**src/rtl/pulse_train_gen_if.sv**
```systemverilog
// rtl/pulse_train_gen_if.sv - control/status bundle for pulse_train_gen (repeat_en present with PULSE_TRAIN_REPEAT_EN)
interface pulse_train_gen_if #(
    parameter int W  = 8,
    parameter int CW = 8
);
    logic          start;
    logic          stop;
    logic [W-1:0]  high_len;
    logic [W-1:0]  low_len;
    logic [CW-1:0] pulse_count;
`ifdef PULSE_TRAIN_REPEAT_EN
    logic          repeat_en;
`endif
    logic          pulse;
    logic          busy;
    logic          done;
    logic [CW-1:0] pulses_done;

    modport master (
        output start, stop, high_len, low_len, pulse_count,
`ifdef PULSE_TRAIN_REPEAT_EN
        output repeat_en,
`endif
        input  pulse, busy, done, pulses_done
    );

    modport slave (
        input  start, stop, high_len, low_len, pulse_count,
`ifdef PULSE_TRAIN_REPEAT_EN
        input  repeat_en,
`endif
        output pulse, busy, done, pulses_done
    );
endinterface

```
**src/rtl/pulse_train_gen.sv**
```systemverilog
// rtl/pulse_train_gen.sv - clock-aligned programmable pulse-train generator
// Optional continuous-repeat mode is enabled by defining PULSE_TRAIN_REPEAT_EN.
module pulse_train_gen #(
    parameter int W  = 8,
    parameter int CW = 8
) (
    input  logic               clock,
    input  logic               reset,
    pulse_train_gen_if.slave   bus
);
    typedef enum logic [1:0] {IDLE, HIGH, LOW} state_t;

    state_t        state, state_nxt;
    logic [W-1:0]  cnt, cnt_nxt;
    logic [W-1:0]  h_lat, h_nxt;
    logic [W-1:0]  l_lat, l_nxt;
    logic [CW-1:0] n_lat, n_nxt;
    logic [CW-1:0] pd_q, pd_nxt;
    logic [CW-1:0] pd_inc;
    logic          rep_lat, rep_nxt;
    logic          pulse_q, pulse_nxt;
    logic          busy_q, busy_nxt;
    logic          done_q, done_nxt;

    assign pd_inc = pd_q + CW'(1);

    always_ff @(posedge clock) begin
        if (reset) begin
            state   <= IDLE;
            cnt     <= '0;
            h_lat   <= '0;
            l_lat   <= '0;
            n_lat   <= '0;
            pd_q    <= '0;
            rep_lat <= 1'b0;
            pulse_q <= 1'b0;
            busy_q  <= 1'b0;
            done_q  <= 1'b0;
        end else begin
            state   <= state_nxt;
            cnt     <= cnt_nxt;
            h_lat   <= h_nxt;
            l_lat   <= l_nxt;
            n_lat   <= n_nxt;
            pd_q    <= pd_nxt;
            rep_lat <= rep_nxt;
            pulse_q <= pulse_nxt;
            busy_q  <= busy_nxt;
            done_q  <= done_nxt;
        end
    end

    // cnt holds the number of cycles already spent in the current phase, including this one
    always_comb begin
        state_nxt = state;
        cnt_nxt   = cnt;
        h_nxt     = h_lat;
        l_nxt     = l_lat;
        n_nxt     = n_lat;
        pd_nxt    = pd_q;
        rep_nxt   = rep_lat;
        pulse_nxt = 1'b0;
        busy_nxt  = 1'b0;
        done_nxt  = 1'b0;
        case (state)
            IDLE: begin
                if (bus.start && !bus.stop) begin
                    h_nxt  = bus.high_len;
                    l_nxt  = (bus.low_len == '0) ? W'(1) : bus.low_len;
                    n_nxt  = bus.pulse_count;
                    pd_nxt = '0;
`ifdef PULSE_TRAIN_REPEAT_EN
                    rep_nxt = bus.repeat_en;
`else
                    rep_nxt = 1'b0;
`endif
                    if (bus.high_len == '0 || bus.pulse_count == '0) begin
                        done_nxt = 1'b1;
                    end else begin
                        state_nxt = HIGH;
                        cnt_nxt   = W'(1);
                        pulse_nxt = 1'b1;
                        busy_nxt  = 1'b1;
                    end
                end
            end
            HIGH: begin
                if (bus.stop) begin
                    state_nxt = IDLE;
                    done_nxt  = 1'b1;
                end else if (cnt == h_lat) begin
                    pd_nxt  = pd_inc;
                    cnt_nxt = W'(1);
                    if (pd_inc == n_lat && !rep_lat) begin
                        state_nxt = IDLE;
                        done_nxt  = 1'b1;
                    end else begin
                        state_nxt = LOW;
                        busy_nxt  = 1'b1;
                    end
                end else begin
                    cnt_nxt   = cnt + W'(1);
                    pulse_nxt = 1'b1;
                    busy_nxt  = 1'b1;
                end
            end
            LOW: begin
                if (bus.stop) begin
                    state_nxt = IDLE;
                    done_nxt  = 1'b1;
                end else if (cnt == l_lat) begin
                    state_nxt = HIGH;
                    cnt_nxt   = W'(1);
                    pulse_nxt = 1'b1;
                    busy_nxt  = 1'b1;
                    // only reachable in repeat mode: the gap after the last pulse restarts the train
                    if (pd_q == n_lat)
                        pd_nxt = '0;
                end else begin
                    cnt_nxt  = cnt + W'(1);
                    busy_nxt = 1'b1;
                end
            end
            default: state_nxt = IDLE;
        endcase
    end

    assign bus.pulse       = pulse_q;
    assign bus.busy        = busy_q;
    assign bus.done        = done_q;
    assign bus.pulses_done = pd_q;
endmodule

```
**src/flat_wrapper.sv**
```systemverilog
// flat-port wrapper written by rule: the top's interface ports become plain ports
module pulse_train_gen_flat 
#(
    parameter int W  = 8,
    parameter int CW = 8
)
  (clock, reset, bus_start, bus_stop, bus_high_len, bus_low_len, bus_pulse_count, bus_pulse, bus_busy, bus_done, bus_pulses_done);
  pulse_train_gen_if #(.W(W), .CW(CW)) bus_i ();
  input  logic clock;
  input  logic reset;
  input wire logic [$bits(bus_i.start)-1:0] bus_start;
  input wire logic [$bits(bus_i.stop)-1:0] bus_stop;
  input wire logic [$bits(bus_i.high_len)-1:0] bus_high_len;
  input wire logic [$bits(bus_i.low_len)-1:0] bus_low_len;
  input wire logic [$bits(bus_i.pulse_count)-1:0] bus_pulse_count;
  output wire logic [$bits(bus_i.pulse)-1:0] bus_pulse;
  output wire logic [$bits(bus_i.busy)-1:0] bus_busy;
  output wire logic [$bits(bus_i.done)-1:0] bus_done;
  output wire logic [$bits(bus_i.pulses_done)-1:0] bus_pulses_done;
  assign bus_i.start = bus_start;
  assign bus_i.stop = bus_stop;
  assign bus_i.high_len = bus_high_len;
  assign bus_i.low_len = bus_low_len;
  assign bus_i.pulse_count = bus_pulse_count;
  assign bus_pulse = bus_i.pulse;
  assign bus_busy = bus_i.busy;
  assign bus_done = bus_i.done;
  assign bus_pulses_done = bus_i.pulses_done;
  pulse_train_gen #(.W(W), .CW(CW)) u_core (.clock(clock), .reset(reset), .bus(bus_i));
endmodule
```
**config.mk**
```make
export PLATFORM = ihp-sg13g2
export DESIGN_NAME = pulse_train_gen_flat
export DESIGN_NICKNAME = d
export VERILOG_FILES = /design/src/rtl/pulse_train_gen_if.sv /design/src/rtl/pulse_train_gen.sv /design/src/flat_wrapper.sv
export SDC_FILE = /design/constraint.sdc
export NUM_CORES = 1
export LEC_CHECK = 0
export BUFFER_PORTS_ARGS = -buffer_cell sg13g2_buf_2
export CORE_MARGIN = 24
export CORE_UTILIZATION = 50
export DETAILED_ROUTE_END_ITERATION = 10
export HOLD_SLACK_MARGIN = 0.03
export PLACE_DENSITY = 0.72
export SETUP_SLACK_MARGIN = 0.02
export SLEW_MARGIN = 5
export SYNTH_ARGS = -nofsm -noshare
export SYNTH_HDL_FRONTEND = slang
export SYNTH_SLANG_ARGS = --single-unit
```
**constraint.sdc**
```tcl
create_clock -name clock -period 2.3 [get_ports clock]
set_clock_uncertainty 0.15 [all_clocks]
set_input_delay 0 -clock clock [delete_from_list [all_inputs] [get_ports clock]]
set_output_delay 0 -clock clock [all_outputs]
set_load 0.01 [all_outputs]
```
==> results of run 1 <==
-- power groups by stage --
stage                     logic, mW  clock network (mW)  registers (mW)
after detailed placement      0.133                   0            1.11
after global routing          0.185               0.363            1.10
final                         0.168               0.323            1.10
after floorplan              0.0914                   0            1.11
after global placement        0.131                   0            1.11
after CTS                     0.164               0.331            1.10
-- cell type report --
type / instances / area share
Inverter: 7 / 0.00632
Tie cell: 45 / 0.0542
Sequential cell: 45 / 0.366
Multi-Input combinational cell: 237 / 0.391
Clock inverter: 3 / 0.00271
Clock buffer: 9 / 0.0217
Timing Repair Buffer: 86 / 0.159
-- synthesized netlist by cell type --
| cell | number |
|---|---|
| xor2_1 | 26 |
| or3_1 | 1 |
| a21oi_1 | 30 |
| buf_1 | 9 |
| or2_1 | 3 |
| and4_2 | 1 |
| dfrbpq_1 | 45 |
| nor2b_1 | 6 |
| o21ai_1 | 9 |
| xnor2_1 | 6 |
| nor3_1 | 17 |
| a22oi_1 | 4 |
| nand2_1 | 56 |
| a21o_1 | 12 |
| a21oi_2 | 1 |
| a221oi_1 | 2 |
| nand2_2 | 1 |
| and4_1 | 1 |
| mux2_1 | 1 |
| nand2b_1 | 12 |
| tiehi | 1 |
| buf_8 | 3 |
| and2_1 | 1 |
| or4_1 | 2 |
| inv_1 | 7 |
| nor2_2 | 2 |
| nand4_1 | 4 |
| nor4_2 | 1 |
| nor2_1 | 15 |
| nor4_1 | 17 |
| nand3_1 | 6 |
| buf_2 | 4 |
| buf_4 | 1 |
-- metal layers --
layer | GRT usage | share of wire | vias up
Metal1 | - | - | 1292
Metal2 | 0.167 | 0.54 | 1052
Metal3 | 0.0972 | 0.44 | 34
Metal4 | 0 | 0.023 | 0
Metal5 | 0 | 0 | -
-- cells in the final DEF (no fill, tap or decap), drive strengths merged, types with 12 or more instances in the layout --
cell and instances:
nor4 18, a21o 12, xor2 26, a21oi 31
nor2 17, nand2 57, nor3 17, nand2b 12
buf 66, tiehi 45, dlygate4sd3 29, dfrbpq 45
-- flip-flops by register name, indices dropped and copies added (netlist names) --
register / flops
u_core.bus.pulses_done: 8
u_core.state: 2
u_core.bus.busy: 1
u_core.cnt: 8
u_core.h_lat: 8
u_core.bus.pulse: 1
u_core.l_lat: 8
u_core.bus.done: 1
u_core.n_lat: 8
-- worst min-delay path, stage by stage --
cell,delay [ps]
dlygate4sd3_1,350
buf_2,100
nor3_1,50
-- cell families (layout without fill, tap and decap cells) --
group	count (synthesis)	count (layout)	share of synthesized area
other	1	45	0.00151
AO/OA/AOI/OAI	58	58	0.124
XOR/XNOR	32	32	0.0969
flip-flops	45	45	0.460
multiplexers	1	1	0.00379
buffers and inverters	24	105	0.0470
AND/OR/NAND/NOR	146	146	0.267
-- stage by stage --
step	setup slack (ps)	power [mW]	utilization	cells
2_1_floorplan	857	1.20	-	351
3_3_place_gp	555	1.25	0.587	391
3_5_place_dp	578	1.25	0.587	391
4_1_cts	304	1.60	0.655	432
5_1_grt	147	1.65	0.655	432
6_report	292	1.59	0.655	432
-- worst max-delay path by stage --
stage                                         start                         to  slack [ps]  cells after the start
final                     u_core.bus.pulses_done[3]            u_core.bus.busy         290                      8
after global routing      u_core.bus.pulses_done[3]            u_core.bus.busy         150                      8
after CTS                 u_core.bus.pulses_done[3]            u_core.bus.busy         300                      8
after detailed placement              u_core.cnt[6]  u_core.bus.pulses_done[5]         580                      6
after global placement                u_core.cnt[1]  u_core.bus.pulses_done[3]         550                      7
after floorplan           u_core.bus.pulses_done[3]            u_core.bus.done         860                      6
-- timing repair --
action,CTS,global route
resized for setup,0,0
endpoints found under the hold margin,35,0
hold buffers,29,0
==> metrics.md, run 1 <==
| Metric | Value |
|---|---|
| Hold EP | `u_core.state[1]` |
| Slew Viols, Final | `0` |
| Area growth, synth to finish | `25.8%` |
| Launching point of the worst reg2reg path | `u_core.bus.pulses_done[3]` |
| P_int | `1.31 mW` |
| Yosys warns | `1` |
| Worst-path cell with the longest stage delay | `dlygate4sd3_1` |
| Final min period | `roughly 2000 ps` |
| Flop pwr share | `0.692` |
| Max frequency | `498 MHz` |
| # clock sinks | `45` |
| Worst Path Max Fanout | `8` |
| Combinational fraction of design power | `0.105` |
| Number of fill cells in the layout | `around 500` |
| Top cells by area, synth | `dfrbpq_1 (46%), nand2_1 (8.5%), xor2_1 (7.9%)` |
| Clock share of power | `0.203` |
| R2R depth | `8` |
| Yosys cell types | `33` |
| DRT antenna net count | `0` |
| Clk buf depth | `2` |
| Core Region | `0.00921 mm2` |
| CTS tree | `done` |
| Status | `completed` |
| Worst vdd ir | `approximately 0.0028 V` |
| Routed WL | `9770 um` |
| Inserted Clock Buffers | `9` |
| Static Leak | `226 nW` |
| Mapped Area | `between 0.004 and 0.005 mm2` |
| Metal4 routed WL | `about 230 um` |
| Site Rows | `25` |
| Psw | `about 280 uW` |
| Grt total ovfl | `0` |
| Crit-path max cell delay | `380 ps` |
| Family with the most delay on the worst path | `simple AND/OR/NAND/NOR gates` |
| Routability Congestion | `0.511` |
| Final nets | `about 460` |
| RSZ-0062 raised after global routing | `no` |
| CTS clock-pin slew for the worst setup and hold paths | `40 ps` |
| # DRC | `0` |
| Detailed placement HPWL | `7200 um` |
| Post-route cell area | `about 0.006 mm2` |
| Placed cell area | `0.00541 mm2` |
| Root Buffer | `buf_4` |
| Syn avg cell area | `roughly 16 um2` |
| Setup violations, final | `0` |
| CP dominant cell by count | `nor4_1` |
| DRT iter0 DRCs | `198` |
| Pin count of the biggest net entering global routing | `9` |
| Multi-input gate area in the final layout | `0.00236 mm2` |
| Max-fanout violation count | `0` |
| Fin crit share | `0.873` |
| Data required, critical path | `2260 ps` |
| Power Dens Cells | `264 mW/mm2` |
| # Post-CTS Setup Buffers | `0` |
| Crit path launch type | `register` |
| Synth top area share | `0.460` |
| TAP cells | `0` |
| Switching Share | `0.173` |
| Worst min-delay path startpoint | `bus_stop` |
| Avg Vias per Cell | `5.50` |
| Die ar. | `between 0.02 and 0.025 mm2` |
| Number of hold-slack violations in the final timing report | `0` |
| Worst-Skew Late Latency | `230 ps` |
| Via count | `2378` |
| GRT Overall Usage | `0.0641` |
| 1st-pass router iterations | `4` |
| Setup TNS | `0 ps` |
| Max-Cap Viols | `0` |
| R2R setup slack | `290 ps` |
| Yosys reg bits | `45` |
| Slew HR | `0.826` |
| Routed wire per std cell | `22.6 um` |
| Width of the die | `146 um` |
| Vias in the first global route | `2447` |
| Ratio of cells with drive above 1 in the final layout | `0.123` |
| Global-route wire length before repair | `15500 um` |
| H-tree Lvls | `3` |
| Initial core utilization | `0.520` |
| Metal3 WL | `4260 um` |
| PortBufs | `38` |
| Ports | `39` |
| Min-delay worst type | `in2reg` |
| Die height | `146 um` |
| Crit path buffers/inverters | `2` |
| Initial antenna violation count | `0` |
| Sequential cell area | `between 0.002 and 0.0025 mm2` |
| Post-synth top area cell | `dfrbpq_1` |
| Worst Tran Pin Value | `about 440 ps` |
| Synth Instances | `307` |
| # diodes | `0` |
| RR Endpoint | `u_core.bus.busy` |
| Critical path arrival | `a little under 2000 ps` |
| Cell-by-cell trace of the critical path | `buf_1, and4_2, nand4_1, xnor2_1, or3_1, nor4_1, nor4_1, dlygate4sd3_1` |
| Worst setup EP type | `register` |
| Critical path class | `reg2reg` |
| Final hold slack | `between 150 and 200 ps` |
| Hold depth | `3` |
| Metal2 WL | `5280 um` |
| Sequential area share after synthesis | `0.460` |
Power figures use the tool's default switching activity.
==> run 2: changes to the inputs <==
Settings changed: CORE_UTILIZATION 50 to 55, PLACE_DENSITY 0.72 to 0.78.
==> run 2 against run 1 <==
Against the previous run: combinational power rose by 2%; core utilization rose by 6.6 points; clock power is 2% higher; cell area rose by 0.93%; clock-buffer cell count is the same; worst hold slack got worse by 0.68 ps; first-iteration DRC count unchanged; flip-flop and latch count stayed put; non-clock buffer count grew 4; largest power group unchanged.
==> metrics.md, run 2 (same netlist as run 1, synthesis figures left out) <==
| Metric | Value |
|---|---|
| Status | `completed` |
| # diodes | `0 (unchanged)` |
| Routed WL | `10100 um (+3.5%)` |
| Post-CTS sizing | `0 (unchanged)` |
| Max-fanout violation count | `0 (unchanged)` |
| Worst setup EP type | `register` |
| Ratio of cells with drive above 1 in the final layout | `0.122 (-0.00113)` |
| Number of fill cells in the layout | `406 (-17%)` |
| Ports | `39 (unchanged)` |
| TAP cells | `0 (unchanged)` |
| DP Worst Slack | `562 ps (-16.2 ps)` |
| Slew HR | `0.846 (+0.0199)` |
| Core Region | `0.00845 mm2 (-8.3%)` |
| Avg Vias per Cell | `5.76 (+4.7%)` |
| Detailed placement HPWL | `7200 um (about the same)` |
| DRT antenna net count | `0 (unchanged)` |
| Min-delay worst type | `reg2reg` |
| Vias in the first global route | `2472 (+1.0%)` |
| Most common cell after layout, fill and taps aside | `nand2_1` |
| # Post-CTS Setup Buffers | `0 (unchanged)` |
| Final min period | `2130 ps (+123 ps)` |
| Die ar. | `0.0200 mm2 (-6.1%)` |
| H-tree Lvls | `3 (unchanged)` |
| Fin crit share | `0.927 (+0.0537)` |
| Post-route cell area | `0.00608 mm2 (+0.93%)` |
| Worst-Skew Late Latency | `230 ps (about the same)` |
| Routed wire per std cell | `23.2 um (+2.6%)` |
| Layout Utilization | `0.720 (+0.0656)` |
| Initial core utilization | `0.567 (+0.0468)` |
| Final nets | `463 (+0.87%)` |
| Setup TNS | `0 ps (unchanged)` |
| Via count | `2513 (+5.7%)` |
| Routability Congestion | `0.501 (-2.0%)` |
| RSZ-0062 raised after global routing | `no` |
| Width of the die | `141 um (-3.1%)` |
| PortBufs | `38 (unchanged)` |
| Static Leak | `179 nW (-21%)` |
| Global-route wire length before repair | `16200 um (+4.3%)` |
| GRT Overall Usage | `0.0719 (+0.00787)` |
| Family with the most delay on the worst path | `buffers and inverters` |
| Cell-by-cell trace of the critical path | `xor2_1, nor4_1, nand2_2, a221oi_1, buf_1, a21o_1, a21oi_1, dlygate4sd3_1` |
| DRT iter0 DRCs | `198 (unchanged)` |
| Worst Tran Pin Value | `386 ps (-50.0 ps)` |
| Grt total ovfl | `0 (unchanged)` |
| CTS clock-pin slew for the worst setup and hold paths | `50 ps (about the same)` |
| # clock sinks | `45 (unchanged)` |
| CTS tree | `done` |
| Root Buffer | `buf_4` |
| Setup ws final | `168 ps (-123 ps)` |
| Data required, critical path | `2270 ps (about the same)` |
| Worst vdd ir | `0.00333 V (+20%)` |
| Most frequent cells in the layout | `nand2_1 (56), dfrbpq_1 (45), tiehi (45)` |
| Crit path buffers/inverters | `2 (unchanged)` |
| Worst-path cell with the longest stage delay | `dlygate4sd3_1` |
| 1st-pass router iterations | `4 (unchanged)` |
| Clk buf depth | `2 (unchanged)` |
| Worst Path Max Fanout | `8 (unchanged)` |
| Area growth, synth to finish | `27.0%` |
| Crit path launch type | `register` |
| Critical path arrival | `2100 ps (+130 ps)` |
| Power Dens Cells | `263 mW/mm2 (-0.27%)` |
| Power Total | `1.60 mW (+0.66%)` |
| # DRC | `0 (unchanged)` |
| Pin count of the biggest net entering global routing | `9 (unchanged)` |
| Max-Cap Viols | `0 (unchanged)` |
| Number of hold-slack violations in the final timing report | `0 (unchanged)` |
| Max frequency | `469 MHz (-5.8%)` |
| Inserted Clock Buffers | `9 (unchanged)` |
| Die height | `141 um (-3.1%)` |
| Placed cell area | `0.00541 mm2 (+0.13%)` |
| Setup violations, final | `0 (unchanged)` |
| Slew Viols, Final | `0 (unchanged)` |
| Initial antenna violation count | `0 (unchanged)` |
| Critical path class | `reg2reg` |
| Site Rows | `24 (-4.0%)` |
| Crit-path max cell delay | `380 ps (about the same)` |
## run 2: cell count changes in the layout (fill, tap and decap cells not counted)
| cell | delta |
|---|---|
| dlygate4sd3_1 | +3 |
| buf_1 | +1 |
## run 2: final cells by class
cell class              count  area, um2  share of cell area
clock buffers               9        131              0.0215
clock inverters             3       16.3             0.00268
inverters                   7       38.1             0.00626
multi-input cells         237       2360               0.387
flip-flops and latches     45       2200               0.362
tie cells                  45        327              0.0537
repair buffers             90       1010               0.166
## run 2: repair_timing
item                                    in CTS  in global routing
hold buffers                                32                  0
endpoints found under the setup margin       0                  0
endpoints found under the hold margin       36                  0
## run 2: routing by layer
layer	global-route usage	routed length, um	up-vias
Metal2	0.197	5660	1143
Metal3	0.102	4140	68
Metal5	0	0	-
Metal1	-	-	1302
Metal4	0.000703	313	0
## run 2: power breakdown
part	internal [mW]	total (mW)	switching, mW
Sequential	1.09	1.10	0.0146
Combinational	0.0821	0.172	0.0895
Clock	0.148	0.329	0.181
Total	1.32	1.60	0.285
## run 2: metrics by stage
stage / cells / hold WS (ps)
global placement: 392 / 27.0
floorplan: 351 / -44.2
CTS: 436 / 163
finish: 436 / 162
global route: 436 / 174
detailed placement: 392 / 30.8
## run 2: worst reg2reg max path, delay by kind of cell (launching register included)
family / cells / stage delay (ps)
and+or+nand+nor: 2 / 540
AOI/OAI and AO/OA: 3 / 390
buffers and inverters: 2 / 590
xor gates and xnor gates: 1 / 140
DFF: 1 / 230
## run 2: path summary, 6_finish.rpt
| kind | to | cells past startpoint | startpoint | slack, ps |
|---|---|---|---|---|
| max | u_core.bus.pulses_done[1] | 8 | u_core.cnt[6] | 170 |
| min | u_core.l_lat[6] | 2 | u_core.l_lat[6] | 160 |
| max reg2reg | u_core.bus.pulses_done[1] | 8 | u_core.cnt[6] | 170 |
| min reg2reg | u_core.l_lat[6] | 2 | u_core.l_lat[6] | 160 |
==> run 3: changes to the inputs <==
Settings changed: CORE_UTILIZATION 55 to 40, CTS_BUF_LIST set to sg13g2_buf_4, GPL_ROUTABILITY_DRIVEN set to 0, PLACE_DENSITY 0.78 to unset.
==> run 3 against run 2 <==
Against the previous run: clock-buffer cell count stayed put; die area is 24% higher; sequential power hardly changed; total power hardly changed; cell area is 1.2% higher; via count is 1.3% lower; first-iteration DRC count is 37% lower; final cell count is 0.92% higher; largest power group unchanged; highest routed layer unchanged; routed wire length is 1.9% lower.
==> metrics.md, run 3 (same netlist as run 1, synthesis figures left out) <==
| Metric | Value |
|---|---|
| Setup ws final | `403 ps (+235 ps)` |
| Final min period | `1900 ps (-235 ps)` |
| Crit path launch type | `register` |
| DRT iter0 DRCs | `125 (-37%)` |
| Worst-path cell with the longest stage delay | `a221oi_1` |
| Width of the die | `157 um (+11%)` |
| Setup violations, final | `0 (unchanged)` |
| Die ar. | `0.0248 mm2 (+24%)` |
| GRT Overall Usage | `0.0579 (-0.0140)` |
| Most frequent cells in the layout | `nand2_1 (56), dfrbpq_1 (45), tiehi (45)` |
| Setup TNS | `0 ps (unchanged)` |
| Post-route cell area | `0.00616 mm2 (+1.2%)` |
| Number of hold-slack violations in the final timing report | `0 (unchanged)` |
| Post-CTS sizing | `0 (unchanged)` |
| Fin crit share | `0.825 (-0.102)` |
| Slew HR | `0.780 (-0.0662)` |
| Vias in the first global route | `2545 (+3.0%)` |
| Final hold slack | `162 ps (-0.140 ps)` |
| Slew Viols, Final | `0 (unchanged)` |
| Grt total ovfl | `0 (unchanged)` |
| Pin count of the biggest net entering global routing | `9 (unchanged)` |
| Global-route wire length before repair | `16000 um (-1.3%)` |
| H-tree Lvls | `3 (unchanged)` |
| Detailed placement HPWL | `7350 um (+2.2%)` |
| Routed WL | `9920 um (-1.9%)` |
| Initial core utilization | `0.414 (-0.154)` |
| Core Region | `0.0116 mm2 (+37%)` |
| CTS clock-pin slew for the worst setup and hold paths | `50 ps (about the same)` |
| Status | `completed` |
| Min-delay worst type | `reg2reg` |
| Placed cell area | `0.00541 mm2 (-0.13%)` |
| Family with the most delay on the worst path | `compound AO/OA/AOI/OAI gates` |
| 1st-pass router iterations | `4 (unchanged)` |
| Max frequency | `527 MHz (+12%)` |
| Power Total | `1.60 mW (about the same)` |
| Top Usage Layer GRT | `Metal2` |
| RSZ-0062 raised after global routing | `no` |
| Power Dens Cells | `260 mW/mm2 (-1.3%)` |
| Avg Vias per Cell | `5.64 (-2.2%)` |
| Static Leak | `373 nW (+110%)` |
| Inst Count DP | `391 (-0.26%)` |
| Clk buf depth | `2 (unchanged)` |
| Worst vdd ir | `0.00185 V (-44%)` |
| Area growth, synth to finish | `28.5%` |
| Via count | `2481 (-1.3%)` |
| Crit-path max cell delay | `490 ps (+110 ps)` |
| Die height | `157 um (+11%)` |
| Site Rows | `28 (+17%)` |
| CTS tree | `done` |
| Layout Utilization | `0.532 (-0.189)` |
| Ports | `39 (unchanged)` |
| Most common cell after layout, fill and taps aside | `nand2_1` |
| Worst setup EP type | `register` |
| Crit path buffers/inverters | `0 (-2)` |
| Root Buffer | `buf_4` |
| Final nets | `467 (+0.86%)` |
| Worst-Skew Late Latency | `230 ps (about the same)` |
| Grt Metal2 use | `0.152 (-0.0447)` |
| Non-Filler Instances | `440 (+0.92%)` |
| Critical path class | `reg2reg` |
| DP Worst Slack | `390 ps (-173 ps)` |
| DRT antenna net count | `0 (unchanged)` |
| Max-Cap Viols | `0 (unchanged)` |
| PortBufs | `38 (unchanged)` |
| Max-fanout violation count | `0 (unchanged)` |
| Metal4 global-route usage | `0.000373 (-0.000330)` |
| Cell-by-cell trace of the critical path | `xor2_1, nor4_1, nand4_1, a221oi_1, a21o_1, a21oi_1` |
| Ratio of cells with drive above 1 in the final layout | `0.120 (-0.00111)` |
| # clock sinks | `45 (unchanged)` |
| Data required, critical path | `2270 ps (about the same)` |
| Critical path arrival | `1870 ps (-230 ps)` |
| Worst Tran Pin Value | `552 ps (+166 ps)` |
| # diodes | `0 (unchanged)` |
| Worst Path Max Fanout | `8 (unchanged)` |
| # DRC | `0 (unchanged)` |
| Inserted Clock Buffers | `9 (unchanged)` |
| TAP cells | `0 (unchanged)` |
| Initial antenna violation count | `0 (unchanged)` |
| Metal3 usage in global routing | `0.0869 (-0.0151)` |
| Routed wire per std cell | `22.6 um (-2.8%)` |
-- run 3: cell count changes in the layout (fill, tap and decap cells not counted), sizes merged --
cell / change
buf: -1
dlygate4sd3: +5
-- run 3: routing by layer --
metal,up-vias,wire length [um]
Metal4,0,400
Metal2,1099,5410
Metal1,1313,-
Metal5,-,0
Metal3,69,4110
-- run 3: layout make-up --
class,count,area [um2]
sequential,45,2200
inverter,7,38.1
multi-input combinational,237,2360
tie,45,327
clock inverter,3,16.3
fill,649,5430
clock buffer,9,131
timing repair buffer,94,1090
-- run 3: what timing repair did --
item	CTS	global route
endpoints found under the hold margin	38	0
setup buffers	0	0
hold buffers	37	0
-- run 3: power by group --
| part | switching (mW) | internal [mW] |
|---|---|---|
| clock network | 0.178 | 0.148 |
| logic | 0.0861 | 0.0865 |
| registers | 0.0146 | 1.09 |
| total | 0.279 | 1.32 |
-- run 3: tightest hold or removal path, delay by kind of cell (launching register included) --
kind	cells	cell delay (ps)
flip-flops	1	190
AND/OR/NAND/NOR	1	40
AO/OA/AOI/OAI	1	50
-- run 3: final timing paths --
check                                     start                   endpoint  slack [ps]  cells after the start
worst min-delay path            u_core.l_lat[4]            u_core.l_lat[4]         160                      2
worst max register to register    u_core.cnt[1]  u_core.bus.pulses_done[1]         400                      6
worst max-delay path              u_core.cnt[1]  u_core.bus.pulses_done[1]         400                      6
worst min register to register  u_core.l_lat[4]            u_core.l_lat[4]         160                      2
